<file path="src/rtl/mem_arbiter_pkg.sv">
// mem_arbiter_pkg: shared state encodings and defaults for the memory port arbiter
`ifndef MEM_ARBITER_PKG_SV
`define MEM_ARBITER_PKG_SV
package mem_arbiter_pkg;
    localparam logic [1:0] ARB_IDLE    = 2'd0;
    localparam logic [1:0] ARB_IF_BUSY = 2'd1;
    localparam logic [1:0] ARB_D_BUSY  = 2'd2;
    localparam logic [1:0] ARB_IF_DROP = 2'd3;
    localparam int IF_MAX_WAIT_DEF = 4;
    typedef enum logic [1:0] {
        S_IDLE    = ARB_IDLE,
        S_IF_BUSY = ARB_IF_BUSY,
        S_D_BUSY  = ARB_D_BUSY,
        S_IF_DROP = ARB_IF_DROP
    } arb_state_e;
endpackage
`endif

</file>
<file path="src/rtl/mem_arbiter_wait_counter.sv">
// arb_wait_counter: counts data grants a pending fetch has lost and flags when fetch must win
module arb_wait_counter
    import mem_arbiter_pkg::*;
#(
    parameter int IF_MAX_WAIT = IF_MAX_WAIT_DEF,
    parameter int WAIT_W      = 4
) (
    input  logic clk,
    input  logic rst_n,
    input  logic i_clr,
    input  logic i_inc,
    output logic o_force_if
);
    logic [WAIT_W-1:0] r_cnt;
    // saturating counter; clear has priority over increment
    always_ff @(posedge clk or negedge rst_n) begin
        if (!rst_n) r_cnt <= '0;
        else if (i_clr) r_cnt <= '0;
        else if (i_inc && r_cnt != '1) r_cnt <= r_cnt + WAIT_W'(1);
    end
    assign o_force_if = r_cnt >= WAIT_W'(IF_MAX_WAIT);
endmodule

</file>
<file path="src/rtl/mem_arbiter.sv">
// mem_arbiter: shares one memory port between fetch reads and MEM-stage data accesses
module mem_arbiter
    import mem_arbiter_pkg::*;
#(
    parameter int IF_MAX_WAIT = IF_MAX_WAIT_DEF,
    parameter int WAIT_W      = 4
) (
    input  logic        clk,
    input  logic        rst_n,
    input  logic        i_if_req,
    input  logic [15:0] i_if_addr,
    input  logic        i_if_flush,
    output logic [15:0] o_if_rdata,
    output logic        o_if_r,
    input  logic        i_d_req,
    input  logic [15:0] i_d_addr,
    input  logic        i_d_we_low,
    input  logic        i_d_we_high,
    input  logic [15:0] i_d_wdata,
    output logic [15:0] o_d_rdata,
    output logic        o_d_r,
    output logic [15:0] o_ram_addr,
    output logic        o_ram_en,
    output logic        o_ram_we_low,
    output logic        o_ram_we_high,
    output logic [15:0] o_ram_wdata,
    input  logic [15:0] i_ram_rdata,
    input  logic        i_ram_r
);
    arb_state_e  r_state, w_state;
    logic [15:0] r_if_rdata, w_if_rdata, r_d_rdata, w_d_rdata;
    logic [15:0] r_ram_addr, w_ram_addr, r_ram_wdata, w_ram_wdata;
    logic        r_if_r, w_if_r, r_d_r, w_d_r;
    logic        r_ram_en, w_ram_en, r_we_lo, w_we_lo, r_we_hi, w_we_hi;
    logic        w_idle, w_if_live, w_d_live, w_grant_d, w_grant_if, w_force_if, w_inc, w_clr;

    // a requester still showing its strobe has a stale req and is not eligible
    assign w_idle     = r_state == S_IDLE;
    assign w_if_live  = i_if_req & ~i_if_flush & ~r_if_r;
    assign w_d_live   = i_d_req & ~r_d_r;
    assign w_grant_d  = w_idle & w_d_live & ~(w_if_live & w_force_if);
    assign w_grant_if = w_idle & w_if_live & ~w_grant_d;
    assign w_inc      = w_idle & w_d_live & w_if_live & ~w_force_if;
    assign w_clr      = w_grant_if | ~i_if_req | i_if_flush;

    arb_wait_counter #(.IF_MAX_WAIT(IF_MAX_WAIT), .WAIT_W(WAIT_W)) u_wait (
        .clk        (clk),
        .rst_n      (rst_n),
        .i_clr      (w_clr),
        .i_inc      (w_inc),
        .o_force_if (w_force_if)
    );

    // next state and next registered outputs; strobes default low, everything else holds
    always_comb begin
        w_state     = r_state;
        w_if_r      = 1'b0;
        w_d_r       = 1'b0;
        w_if_rdata  = r_if_rdata;
        w_d_rdata   = r_d_rdata;
        w_ram_addr  = r_ram_addr;
        w_ram_en    = r_ram_en;
        w_we_lo     = r_we_lo;
        w_we_hi     = r_we_hi;
        w_ram_wdata = r_ram_wdata;
        case (r_state)
            S_IDLE: begin
                if (w_grant_d) begin
                    w_ram_addr  = i_d_addr;
                    w_ram_en    = 1'b1;
                    w_we_lo     = i_d_we_low;
                    w_we_hi     = i_d_we_high;
                    w_ram_wdata = i_d_wdata;
                    w_state     = S_D_BUSY;
                end else if (w_grant_if) begin
                    w_ram_addr = i_if_addr;
                    w_ram_en   = 1'b1;
                    w_we_lo    = 1'b0;
                    w_we_hi    = 1'b0;
                    w_state    = S_IF_BUSY;
                end
            end
            S_IF_BUSY: begin
                if (i_ram_r) begin
                    w_ram_en   = 1'b0;
                    w_state    = S_IDLE;
                    w_if_r     = ~i_if_flush;
                    w_if_rdata = i_if_flush ? r_if_rdata : i_ram_rdata;
                end else if (i_if_flush) begin
                    w_state = S_IF_DROP;
                end
            end
            S_IF_DROP: begin
                if (i_ram_r) begin
                    w_ram_en = 1'b0;
                    w_state  = S_IDLE;
                end
            end
            S_D_BUSY: begin
                if (i_ram_r) begin
                    w_ram_en  = 1'b0;
                    w_we_lo   = 1'b0;
                    w_we_hi   = 1'b0;
                    w_d_r     = 1'b1;
                    w_d_rdata = i_ram_rdata;
                    w_state   = S_IDLE;
                end
            end
            default: w_state = S_IDLE;
        endcase
    end

    // state and all outputs are registered
    always_ff @(posedge clk or negedge rst_n) begin
        if (!rst_n) begin
            r_state     <= S_IDLE;
            r_if_r      <= 1'b0;
            r_d_r       <= 1'b0;
            r_if_rdata  <= '0;
            r_d_rdata   <= '0;
            r_ram_addr  <= '0;
            r_ram_en    <= 1'b0;
            r_we_lo     <= 1'b0;
            r_we_hi     <= 1'b0;
            r_ram_wdata <= '0;
        end else begin
            r_state     <= w_state;
            r_if_r      <= w_if_r;
            r_d_r       <= w_d_r;
            r_if_rdata  <= w_if_rdata;
            r_d_rdata   <= w_d_rdata;
            r_ram_addr  <= w_ram_addr;
            r_ram_en    <= w_ram_en;
            r_we_lo     <= w_we_lo;
            r_we_hi     <= w_we_hi;
            r_ram_wdata <= w_ram_wdata;
        end
    end

    assign o_if_rdata    = r_if_rdata;
    assign o_if_r        = r_if_r;
    assign o_d_rdata     = r_d_rdata;
    assign o_d_r         = r_d_r;
    assign o_ram_addr    = r_ram_addr;
    assign o_ram_en      = r_ram_en;
    assign o_ram_we_low  = r_we_lo;
    assign o_ram_we_high = r_we_hi;
    assign o_ram_wdata   = r_ram_wdata;
endmodule

</file>
<file path="config.mk">
export PLATFORM = ihp-sg13g2
export DESIGN_NAME = mem_arbiter
export DESIGN_NICKNAME = d
export VERILOG_FILES = /design/src/rtl/mem_arbiter_pkg.sv /design/src/rtl/mem_arbiter_wait_counter.sv /design/src/rtl/mem_arbiter.sv
export SDC_FILE = /design/constraint.sdc
export NUM_CORES = 1
export LEC_CHECK = 0
export BUFFER_PORTS_ARGS = -buffer_cell sg13g2_buf_2
export CAP_MARGIN = 40
export CORE_ASPECT_RATIO = 1.25
export CORE_MARGIN = 20
export CORE_UTILIZATION = 53
export CTS_CLUSTER_SIZE = 4
export DETAILED_ROUTE_END_ITERATION = 16
export GPL_TIMING_DRIVEN = 0
export PLACE_DENSITY = 0.94
export SYNTH_ARGS = -nofsm -noshare
export SYNTH_HDL_FRONTEND = slang
export SYNTH_SLANG_ARGS = --single-unit
</file>
<file path="constraint.sdc">
create_clock -name clk -period 3 [get_ports clk]
set_input_delay 0.6 -clock clk [delete_from_list [all_inputs] [get_ports clk]]
set_output_delay 0.6 -clock clk [all_outputs]
set_load 0.02 [all_outputs]
</file>
### After elaboration in Yosys (flattened, before gate mapping)

Index checks and enable logic that the tools add are counted.

* add/subtract/negate cells: 1
* multipliers: 0
* div/mod/pow operators: 0
* magnitude comparators: 1
* equal/unequal tests: 9
* shift operators: 0
* multiplexer cells: 23
* bitwise logic cells: 19
* reduce and logical (&&, ||, !) cells: 14

Operators with widths (count)
* 16-bit two-way mux: 2
* 1-bit AND: 10
* 1-bit two-way mux: 10
* 2-bit two-way mux: 5
* 3-bit AND reduction: 3
* 4-bit two-way mux: 2
* 2-bit AND reduction: 4
* 1-bit inverter: 7
* 1-bit case mux with 2 select lines: 3
* 2-bit case mux with 3 select lines: 1
* 2-bit nonzero test: 3
* 4-bit by 1-bit adder with 4-bit output, second input constant: 1
* 2-bit == test, second input constant: 2
* 4-bit by 3-bit greater-or-equal comparator with 1-bit output, second input constant: 1
* 2-bit by 1-bit != test with 1-bit output, second input constant: 2
* 4-bit != test, second input constant: 1
* 3-bit by 1-bit != test with 1-bit output, second input constant: 1
* 3-bit != test, second input constant: 1
* 3-bit OR reduction: 1
* 2-bit by 1-bit == test with 1-bit output, second input constant: 1
* 2-bit logical NOT: 1
* 2-bit != test, second input constant: 1
* 1-bit bitwise OR: 2
* 2-bit OR reduction: 1
* 1-bit logical AND: 1

* register bits after elaboration: 75
* latch bits: 0
* RAM bits: 0
* ROM bits: 0
* input bits: 72
* output and inout port bits: 69
* word-level logic and storage cells: 78
* memories: 0

### Longest topological paths before layout

Gate-level depths: netlist (run 1).

* depth after elaboration: 11
* mapped depth: 7
* mapped depth without buffers: 4

### Modules after synthesis

Synthesis (run 1) repeated with hierarchy kept, for this count alone.

* cell total of the unflattened synthesis: 215
* area total of the unflattened synthesis: 5762.5 um^2

Modules (own cells, without submodules)
* mem_arbiter: instances 1, cells an instance 195, area each 5408.7 um^2, sequential area each 3478.2 um^2
* arb_wait_counter: instances 1, cells an instance 20, area each 353.8 um^2, sequential area each 196.0 um^2

### Worst setup path after synthesis (run 1)

OpenSTA, ideal clock, no wires.

* path kind: input to register
* start point: input port i_if_flush
* end point: register r_ram_addr[15] (netlist: o_ram_addr[15])
* setup time: 0.122 ns
* data arrival time: 1.296 ns
* data required time: 2.878 ns
* setup slack: 1.582 ns
* cell stages on the path: 5
* path buffers: 1
* cells stage by stage: nand2b_2 -> nor3_2 -> buf_8 -> mux2_1 -> mux2_1

* cells in the longest elaborated chain, start to end: 10
* elaborated cells between the ends (all ways): 12
* classes of those cells: 1 x mux; 9 x bitwise; 2 x reduce/logical

Ends and longest elaborated chain
* start: declaration: RTL line mem_arbiter.sv:12 `input logic i_if_flush,`
* 1-bit inverter (no source line) (*)
* 1-bit AND (*) (2 in series): RTL line mem_arbiter.sv:39 `assign w_if_live = i_if_req & ~i_if_flush & ~r_if_r;`
* 1-bit AND: RTL line mem_arbiter.sv:41 `assign w_grant_d = w_idle & w_d_live & ~(w_if_live & w_force_if);`
* 1-bit inverter: RTL line mem_arbiter.sv:41
* 1-bit AND: RTL line mem_arbiter.sv:41
* 1-bit inverter: RTL line mem_arbiter.sv:42 `assign w_grant_if = w_idle & w_if_live & ~w_grant_d;`
* 1-bit AND: RTL line mem_arbiter.sv:42
* 2-bit nonzero test (no source line)
* 2-bit AND reduction (no source line)
* end signal: assignment: RTL line mem_arbiter.sv:132 `r_ram_addr <= w_ram_addr;`
* end: declaration: RTL line mem_arbiter.sv:32 `logic [15:0] r_ram_addr, w_ram_addr, r_ram_wdata, w_ram_wdata;`

Mark *: on every way between the ends. The rest lies on a longest branch, timed or not.
A chain may end at the register's enable or synchronous reset.

### Final worst setup path (run 1)

* start point: input port i_if_flush
* end point: register r_ram_addr[5] (netlist: o_ram_addr[5])

Same word-level chain as after synthesis.

==> out/metrics.json, run 1 <==
{
  "p_leak_nw": 249,
  "tightestPinTransition_ps": 249,
  "dr_total_vias": 2223,
  "antenna_cells": 0,
  "ys_seq_elements": 75,
  "power.internal_mw": 3.08,
  "clkSlewWorstSetupHoldPaths_ps": 30,
  "power.combinational.fraction_pct": 31.8,
  "grt_util_all_layers_pct": 8.71,
  "tritoncts": "done",
  "grt_start_max_net_pins": 17,
  "dominant_combinational_cell_family_by_area_after_synthesis": "multiplexers",
  "fanout_violations": 1,
  "synth_area_leaders": "sg13g2_dfrbpq_1 (63%), sg13g2_mux2_1 (23%), sg13g2_mux2_2 (2.1%)",
  "path_max_fanout": 8,
  "die_width_um": 134,
  "yosysSeqAreaShare_pct": 63.4,
  "synth_compound_gate_area_share_pct": 2.69,
  "post_synth_and_or_nand_nor_area_fraction_pct": 4.44,
  "count_of_standard_cell_rows": 30,
  "critical_path.slowest_cell": "sg13g2_mux2_1",
  "post_drt_via_cell_ratio": 5.60,
  "worst-path-buf-inv": 3,
  "synth_cell_type_count": 28,
  "muxShareOfSynthArea_pct": 25.2,
  "post-cts-setup-buffer-count": 0,
  "cp-start-kind": "primary input",
  "synth.yosys.warnings": 1,
  "final_net_count": 466,
  "switching_share_pct": 25.3,
  "rsz_0062_raised_after_global_routing": "false",
  "syn_area_per_cell_um2": 27.0,
  "timing.critical_path.to_type": "flip-flop",
  "cp_top_family": "buffers and inverters",
  "status": "finished, violations left",
  "grt_first_pass_wirelength_um": 19200,
  "dr.first_iter.drc_count": 75,
  "netSwitchingPower_mw": 1.04,
  "grt_pass1_vias": 2527,
  "clkLatencyLatePin_ps": 330,
  "placed_cells": 375,
  "postCtsHoldBufs": 0,
  "synth.top_cell.area_share_pct": 63.4,
  "tap_cells": 0,
  "antenna_violating_nets_post_route": 0,
  "fmaxAchievable_ghz": 0.650,
  "cts_root_buffer": "sg13g2_buf_4",
  "setup-violations-final": 0,
  "wl_metal4_um": 173,
  "clock_power_share_pct": 16.0,
  "floorplan.core_area_um2": 10600,
  "cts_num_sinks": 75,
  "yosysTopAreaCell": "sg13g2_dfrbpq_1",
  "ioPinCount": 141,
  "timing.final.crit_period_ps": 1540,
  "synth_nets": 287,
  "post_synth_instance_area_um2": 5800,
  "p_seq_share_pct": 52.2,
  "cts_resized": 0,
  "detail_route.drc_violations": 0,
  "grt_overflow": 0,
  "timing.critical_path.cells": "buf_2 > nand2b_2 > nor3_2 > buf_8 > buf_1 > mux2_1 > mux2_1",
  "critical_path.most_common_cell": "sg13g2_mux2_1",
  "place_congestion": 0.578,
  "path_class": "primary input to flip-flop",
  "die_h_um": 157,
  "synthCells": 215,
  "detailroute.wirelength.metal3_um": 5570,
  "min-delay-path-class": "flip-flop to flip-flop",
  "post-route-worst-setup-slack_ps": 1460,
  "dr.pass1.iters": 4,
  "fin_worst_skew_ps": 4.74,
  "dp_hpwl_um": 10300,
  "post_route_cells_drive_above_1_share_pct": 44.6,
  "hold_viol": 0,
  "post_synth_xor_area_fraction_pct": 0,
  "layout_commonest_cell": "sg13g2_buf_2",
  "setup_tns_ps": 0,
  "grt_antenna_before_repair": 0,
  "slew_viol_final": 0,
  "placedInstanceArea_um2": 7210,
  "layout.cell_area.non_filler_um2": 7630,
  "cellPowerDensity_nw_per_um2": 540,
  "detail_route.wl_per_cell_um": 32.8,
  "overall_power_mw": 4.12,
  "wl_metal2_um": 7300,
  "max-clock-path-buffers": 2,
  "cts_buffer_count": 17,
  "cp.required_ps": 3210,
  "flow.area_growth_from_synthesis_pct": 31.6,
  "routed_wl_um": 13000,
  "max_cap_violation_count": 0,
  "effective_utilization_at_floorplan_pct": 54.9,
  "worst_vdd_ir_uv": 4050,
  "dp_worst_setup_slack_ps": 1170,
  "maxSlewHeadroom_pct": 90.1,
  "cts-htree-levels": 4,
  "final.period_utilization_pct": 51.3,
  "violations": "fanout limit",
  "layout_common_cells": "sg13g2_buf_2 (143), sg13g2_dfrbpq_1 (75), sg13g2_mux2_1 (74), sg13g2_buf_1 (21), sg13g2_buf_8 (19)",
  "cpPeakStageDelay_ps": 230,
  "worst-endpoint-arrival_ps": 1750,
  "die_area_um2": 21000,
  "final.fill_count": 441,
  "buffer_ports.inserted": 140,
  "finish.cell_count_without_fillers": 397
}
flip-flops by register name (all words and copies together) (netlist names):
register	cells
o_ram_we_high	1
r_state	2
o_if_rdata	16
o_d_r	1
o_if_r	1
u_wait.r_cnt	4
o_ram_we_low	1
o_ram_addr	16
o_ram_wdata	16
o_d_rdata	16
o_ram_en	1
worst reg2reg max path, stage delays in order (launching register included):
cell and delay (ps):
sg13g2_dfrbpq_1 220, sg13g2_or2_1 130, sg13g2_buf_4 90, sg13g2_nor3_2 190, sg13g2_buf_8 130, sg13g2_buf_1 220
sg13g2_mux2_1 230, sg13g2_mux2_1 130
cell families (layout without fill, tap and decap cells):
kind of cell           Yosys count  in the layout
muxes                           80             80
DFF                             75             75
and+or+nand+nor                 25             25
buffers and inverters           21            203
AOI/OAI and AO/OA               14             14
cell type report:
cell class / count / area, um2 / area share [%]
flip-flops and latches: 75 / 3670 / 48.1
repair buffers: 160 / 1420 / 18.5
multi-input cells: 119 / 1880 / 24.6
clock buffers: 17 / 392 / 5.13
plain buffers: 11 / 194 / 2.54
clock inverters: 5 / 27.2 / 0.357
inverters: 10 / 54.4 / 0.713
power groups by stage:
stage / Clock, mW / Combinational, mW / Sequential [mW]
after floorplan: 0 / 0.543 / 2.38
after detailed placement: 0 / 1.32 / 2.16
after CTS: 0.673 / 1.33 / 2.16
after global routing: 0.704 / 1.39 / 2.19
final: 0.659 / 1.31 / 2.15
after global placement: 0 / 1.27 / 2.14
metal layers:
layer / vias up / track usage [%] / part of all wire (%)
Metal2: 1024 / 23.4 / 56
Metal5: - / 0 / 0
Metal4: 0 / 0.346 / 1.3
Metal3: 23 / 12.6 / 43
Metal1: 1176 / - / -
synthesized netlist by cell type (all sizes together):
cell type  count
or3            1
nand2          3
nand3          2
a22oi          1
a21oi          2
mux2          80
and2           2
nor4           1
o21ai          5
inv           10
a21o           3
nor2b          3
nand3b         3
dfrbpq        75
nor3           2
nor2           4
buf           11
nand2b         3
or2            1
a221oi         3
final timing paths:
kind,to,start,slack [ps],cells after the start
max,o_ram_addr[5]$_DFFE_PN0P_,i_if_flush,1460,7
min,u_wait.r_cnt[3]$_DFFE_PN0P_,u_wait.r_cnt[3]$_DFFE_PN0P_,280,2
max reg2reg,o_ram_addr[5]$_DFFE_PN0P_,r_state[1]$_DFFE_PN0P_,1540,7
min reg2reg,u_wait.r_cnt[3]$_DFFE_PN0P_,u_wait.r_cnt[3]$_DFFE_PN0P_,280,2
max in group asynchronous,o_ram_addr[10]$_DFFE_PN0P_,rst_n,1860,4
min in group asynchronous,u_wait.r_cnt[3]$_DFFE_PN0P_,rst_n,600,2
through the flow:
step	utilization (%)	hold WS (ps)
2_1_floorplan	-	254
3_3_place_gp	66.9	267
3_5_place_dp	68.3	272
4_1_cts	72.3	283
5_1_grt	72.3	303
6_report	72.3	280
Power figures use the tool's default switching activity.
==> run 2, diff against run 1 <==
Settings changed: CORE_UTILIZATION 53 to 44, PLACE_DENSITY 0.94 to 0.84.
Clock period 3 ns to 1.2 ns, I/O delays scaled along.
==> run 2 against run 1 <==
  * The run ends with fanout limit, setup timing unresolved
  * Clock skew shrank 2.1 ps
  * Critical path depth rose by 1
  * Worst hold slack lost 180 ps
  * Setup slack got worse by 1500 ps
  * Final cell count up 2.8%
  * Register-to-register slack got worse by 1500 ps
  * Critical path type is now flip-flop to flip-flop
  * Critical endpoint is now o_ram_addr[12]$_DFFE_PN0P_
==> out/metrics.json, run 2 (synthesized netlist as in run 1, its figures left out) <==
{
  "status": "finished, violations left",
  "violations": "fanout limit, setup timing",
  "cts_root_buffer": "sg13g2_buf_4",
  "max_cap_violation_count": 0,
  "routed_wl_um": 12400,
  "path_max_fanout": 8,
  "grt_overflow": 0,
  "post-route-worst-setup-slack_ps": -2.57,
  "floorplan.core_area_um2": 12800,
  "timing.critical_path.from": "r_state[0]$_DFFE_PN0P_",
  "cpPeakStageDelay_ps": 200,
  "placed_cells": 374,
  "cts_num_sinks": 75,
  "timing.critical_path.cells": "or2_1 > buf_4 > nor3_2 > buf_1 > buf_8 > buf_8 > mux2_1 > mux2_1",
  "grt_start_max_net_pins": 17,
  "fanout_violations": 1,
  "hp-start": "i_d_we_high",
  "grt_antenna_before_repair": 0,
  "flow.area_growth_from_synthesis_pct": 34.2,
  "rsz_0062_raised_after_global_routing": "true",
  "worst_vdd_ir_uv": 8520,
  "tap_cells": 0,
  "max-clock-path-buffers": 2,
  "setup-violations-final": 3,
  "place_congestion": 0.535,
  "post_route_cells_drive_above_1_share_pct": 46.6,
  "die_area_um2": 24000,
  "worst-endpoint-arrival_ps": 1410,
  "p_leak_nw": 376,
  "cp.required_ps": 1410,
  "rr_startpoint": "r_state[0]$_DFFE_PN0P_",
  "dr.first_iter.drc_count": 53,
  "path_class": "flip-flop to flip-flop",
  "fmaxAchievable_ghz": 0.832,
  "grt_first_pass_wirelength_um": 18100,
  "effective_utilization_at_floorplan_pct": 45.5,
  "clkLatencyLatePin_ps": 330,
  "dr.pass1.iters": 4,
  "fin_worst_skew_ps": 2.61,
  "grt_util_all_layers_pct": 7.05,
  "dp_hpwl_um": 9860,
  "antenna_violating_nets_post_route": 0,
  "count_of_standard_cell_rows": 33,
  "post_drt_via_cell_ratio": 5.40,
  "cellPowerDensity_nw_per_um2": 1330,
  "ioPinCount": 141,
  "min-delay-path-class": "primary input to flip-flop",
  "die_width_um": 143,
  "detail_route.drc_violations": 0,
  "maxSlewHeadroom_pct": 90.2,
  "antenna_cells": 0,
  "dp_worst_setup_slack_ps": -262,
  "slew_viol_final": 0,
  "timing.final.crit_period_ps": 1200,
  "overall_power_mw": 10.3,
  "hold_viol": 0,
  "layout_commonest_cell": "sg13g2_buf_2",
  "final_core_utilization_pct": 61.0,
  "tightestPinTransition_ps": 247,
  "cp-start-kind": "flip-flop",
  "timing.critical_path.to_type": "flip-flop",
  "clkSlewWorstSetupHoldPaths_ps": 30,
  "dr_total_vias": 2203,
  "die_h_um": 168,
  "finish.cell_count_without_fillers": 408,
  "finalHoldWorstSlack_ps": 98.0,
  "final.period_utilization_pct": 100,
  "buffer_ports.inserted": 140,
  "critical_path.slowest_cell": "sg13g2_dfrbpq_2",
  "cts-htree-levels": 4,
  "cts_buffer_count": 17,
  "final_net_count": 477,
  "grt_pass1_vias": 2447,
  "layout_common_cells": "sg13g2_buf_2 (149), sg13g2_mux2_1 (74), sg13g2_dfrbpq_1 (73), sg13g2_buf_1 (23), sg13g2_buf_8 (22)",
  "detail_route.wl_per_cell_um": 30.5,
  "tritoncts": "done"
}
## run 2: power breakdown
group	switching (mW)	total, mW	internal (mW)
Sequential	0.366	5.34	4.98
Combinational	1.54	3.33	1.78
Clock	0.638	1.65	1.01
Total	2.55	10.3	7.78
## run 2: critical path: cells and delay by family (launching register included)
family | cells | cell delay (ps)
buf+inv | 4 | 380
flops | 1 | 200
mux | 2 | 270
simple gates | 2 | 240
## run 2: stage by stage
step                      TNS [ps]  instance area, um2
after floorplan                  0                5800
after global routing          -900                7780
after CTS                    -41.1                7730
final                        -4.99                7780
after global placement      -11320                7070
after detailed placement     -7580                7210
## run 2: area by class of cell
class | count | area, um2
Fill cell | 625 | 4970
Sequential cell | 75 | 3680
Multi-Input combinational cell | 119 | 1880
Timing Repair Buffer | 172 | 1560
Clock buffer | 17 | 392
Buffer | 10 | 187
Inverter | 10 | 54.4
Clock inverter | 5 | 27.2
## run 2: path summary, 6_finish.rpt
path | end | slack, ps | depth (start not counted)
min reg2reg | u_wait.r_cnt[3]$_DFFE_PN0P_ | 280 | 2
max reg2reg | o_ram_addr[12]$_DFFE_PN0P_ | -3 | 8
min | o_ram_we_high$_DFFE_PN0P_ | 100 | 3
max | o_ram_addr[12]$_DFFE_PN0P_ | -3 | 8
max in group asynchronous | o_d_rdata[4]$_DFFE_PN0P_ | 390 | 4
min in group asynchronous | o_ram_addr[8]$_DFFE_PN0P_ | 200 | 2
## run 2: repair_timing
action,in CTS,in global routing
gates resized for setup,14,4
hold buffers,0,0
setup buffers,7,6
pin swaps,3,2
endpoints found under the setup margin,40,39
## run 2: metal layers
layer | vias to the layer above | GRT usage, % | share of wire, % | wire, um
Metal5 | - | 0 | 0 | 0
Metal1 | 1203 | - | - | -
Metal4 | 0 | 0 | 0.35 | 44
Metal2 | 996 | 17.2 | 53 | 6590
Metal3 | 4 | 11.6 | 47 | 5810
==> run 3, diff against run 2 <==
Settings changed: CORE_UTILIZATION 44 to 26, PLACE_DENSITY 0.84 to unset, PLACE_DENSITY_LB_ADDON set to 0.1.
==> run 3 against run 2 <==
  * Maximum frequency increased by 6.3%
  * Worst hold slack better by 31 ps
  * Utilization fell by 24 points
  * Sequential share of layout area fell by 1.8 points
  * The flow finishes with violations (fanout limit)
  * Critical path depth did not move
  * Critical endpoint is now o_ram_wdata[15]$_DFFE_PN0P_
==> out/metrics.json, run 3 (synthesized netlist as in run 1, its figures left out) <==
{
  "clkSlewWorstSetupHoldPaths_ps": 30,
  "cp-start-kind": "flip-flop",
  "floorplan.core_area_um2": 21600,
  "clock_power_share_pct": 24.7,
  "antenna_cells": 0,
  "timing.critical_path.to_type": "flip-flop",
  "grt_util_all_layers_pct": 5.02,
  "post_drt_via_cell_ratio": 5.47,
  "grt_antenna_before_repair": 0,
  "power.internal_mw": 8.76,
  "flow.area_growth_from_synthesis_pct": 39.5,
  "effective_utilization_at_floorplan_pct": 26.8,
  "postCtsHoldBufs": 0,
  "dr.pass1.iters": 4,
  "final.period_utilization_pct": 94.3,
  "power.combinational.fraction_pct": 28.8,
  "hold_viol": 0,
  "p_leak_nw": 911,
  "worst_vdd_ir_uv": 11600,
  "layout_common_cells": "sg13g2_buf_2 (148), sg13g2_mux2_1 (74), sg13g2_dfrbpq_1 (73), sg13g2_buf_1 (18), sg13g2_buf_16 (17)",
  "fanout_violations": 1,
  "fin_worst_skew_ps": 5.44,
  "path_max_fanout": 8,
  "detail_route.wl_per_cell_um": 32.6,
  "detail_route.drc_violations": 0,
  "post_route_cells_drive_above_1_share_pct": 46.8,
  "final_net_count": 471,
  "tightestPinTransition_ps": 256,
  "cts-htree-levels": 4,
  "placedInstanceArea_um2": 7210,
  "netSwitchingPower_mw": 2.71,
  "layout.cell_area.non_filler_um2": 8090,
  "antenna_violating_nets_post_route": 0,
  "critical_path.slowest_cell": "sg13g2_dfrbpq_2",
  "max-clock-path-buffers": 2,
  "cpPeakStageDelay_ps": 200,
  "ioPinCount": 141,
  "worst-endpoint-arrival_ps": 1300,
  "dr.first_iter.drc_count": 59,
  "critical_path.most_common_cell": "sg13g2_buf_8",
  "cp_top_family": "buffers and inverters",
  "placed_cells": 375,
  "layout_commonest_cell": "sg13g2_buf_2",
  "violations": "fanout limit",
  "buffer_ports.inserted": 140,
  "cts_buffer_count": 17,
  "final.fill_count": 1344,
  "routed_wl_um": 13100,
  "place_congestion": 0.567,
  "count_of_standard_cell_rows": 43,
  "finish.cell_count_without_fillers": 402,
  "dp_hpwl_um": 10400,
  "tritoncts": "done",
  "grt_start_max_net_pins": 17,
  "slew_viol_final": 0,
  "maxSlewHeadroom_pct": 89.8,
  "fmaxAchievable_ghz": 0.884,
  "cellPowerDensity_nw_per_um2": 1420,
  "timing.final.crit_period_ps": 1130,
  "switching_share_pct": 23.6,
  "status": "finished, violations left",
  "tap_cells": 0,
  "min-delay-path-class": "primary input to flip-flop",
  "die_h_um": 207,
  "cts_num_sinks": 75,
  "p_seq_share_pct": 46.5,
  "post-route-worst-setup-slack_ps": 68.3,
  "grt_pass1_vias": 2596,
  "timing.critical_path.cells": "or2_1 > buf_8 > nor2_2 > and2_1 > buf_8 > buf_16 > buf_8 > mux2_1",
  "cts_root_buffer": "sg13g2_buf_8",
  "overall_power_mw": 11.5,
  "dp_worst_setup_slack_ps": -321,
  "worst-path-buf-inv": 4,
  "cp.required_ps": 1370,
  "grt_overflow": 0,
  "final_core_utilization_pct": 37.4,
  "max_cap_violation_count": 0,
  "path_class": "flip-flop to flip-flop",
  "die_area_um2": 35900,
  "grt_first_pass_wirelength_um": 19000,
  "die_width_um": 174,
  "clkLatencyLatePin_ps": 290,
  "setup-violations-final": 0,
  "dr_total_vias": 2200
}
[run 3: cell types whose count changed in the layout (fill, tap and decap cells not counted), sizes merged]
cell  change
buf       -6
[run 3: final cells by class]
class | instances | area (um2) | area share [%]
Buffer | 9 | 172 | 2.13
Sequential cell | 75 | 3680 | 45.4
Clock inverter | 5 | 27.2 | 0.336
Timing Repair Buffer | 167 | 1530 | 18.9
Inverter | 10 | 54.4 | 0.673
Clock buffer | 17 | 749 | 9.26
Multi-Input combinational cell | 119 | 1880 | 23.2
[run 3: final timing paths]
check / cells past startpoint / slack (ps) / startpoint / endpoint
setup / recovery: 8 / 70 / r_state[0]$_DFFE_PN0P_ / o_ram_wdata[15]$_DFFE_PN0P_
hold / removal: 3 / 130 / i_d_we_low / o_ram_we_low$_DFFE_PN0P_
setup reg to reg: 8 / 70 / r_state[0]$_DFFE_PN0P_ / o_ram_wdata[15]$_DFFE_PN0P_
hold reg to reg: 2 / 280 / u_wait.r_cnt[3]$_DFFE_PN0P_ / u_wait.r_cnt[3]$_DFFE_PN0P_
max in group asynchronous: 5 / 190 / rst_n / o_ram_wdata[10]$_DFFE_PN0P_
min in group asynchronous: 3 / 510 / rst_n / u_wait.r_cnt[2]$_DFFE_PN0P_
[run 3: through the flow]
stage,hold slack [ps],setup TNS (ps)
global route,108,-1.80
global placement,270,-22400
floorplan,254,0
finish,129,0
CTS,109,0
detailed placement,269,-10830
[run 3: worst register-to-register path: stages, from the launching register on]
cell and delay, ps:
sg13g2_dfrbpq_2 200, sg13g2_or2_1 120, sg13g2_buf_8 90, sg13g2_nor2_2 80, sg13g2_and2_1 120, sg13g2_buf_8 100
sg13g2_buf_16 80, sg13g2_buf_8 80, sg13g2_mux2_1 160
[run 3: repair_timing]
| action | 4_1_cts | 5_1_grt |
|---|---|---|
| pin swaps | 3 | 2 |
| setup buffers | 4 | 3 |
| endpoints found under the setup margin | 40 | 31 |
| gates cloned | 0 | 0 |
| gates resized for setup | 13 | 5 |
[run 3: power groups by stage]
stage	Combinational (mW)	Sequential, mW	Clock (mW)
final	3.30	5.34	2.84
after global routing	3.56	5.44	3.01
after CTS	3.33	5.36	2.91
after detailed placement	3.30	5.36	0
after global placement	3.24	5.37	0
after floorplan	1.36	5.96	0
[run 3: layer usage]
layer / vias to the layer above / part of all wire (%) / routed length (um) / track usage [%]
Metal1: 1192 / - / - / -
Metal2: 1002 / 49 / 6410 / 11.2
Metal3: 6 / 51 / 6650 / 9.12
Metal4: 0 / 0.43 / 57 / 0
Metal5: - / 0 / 0 / 0
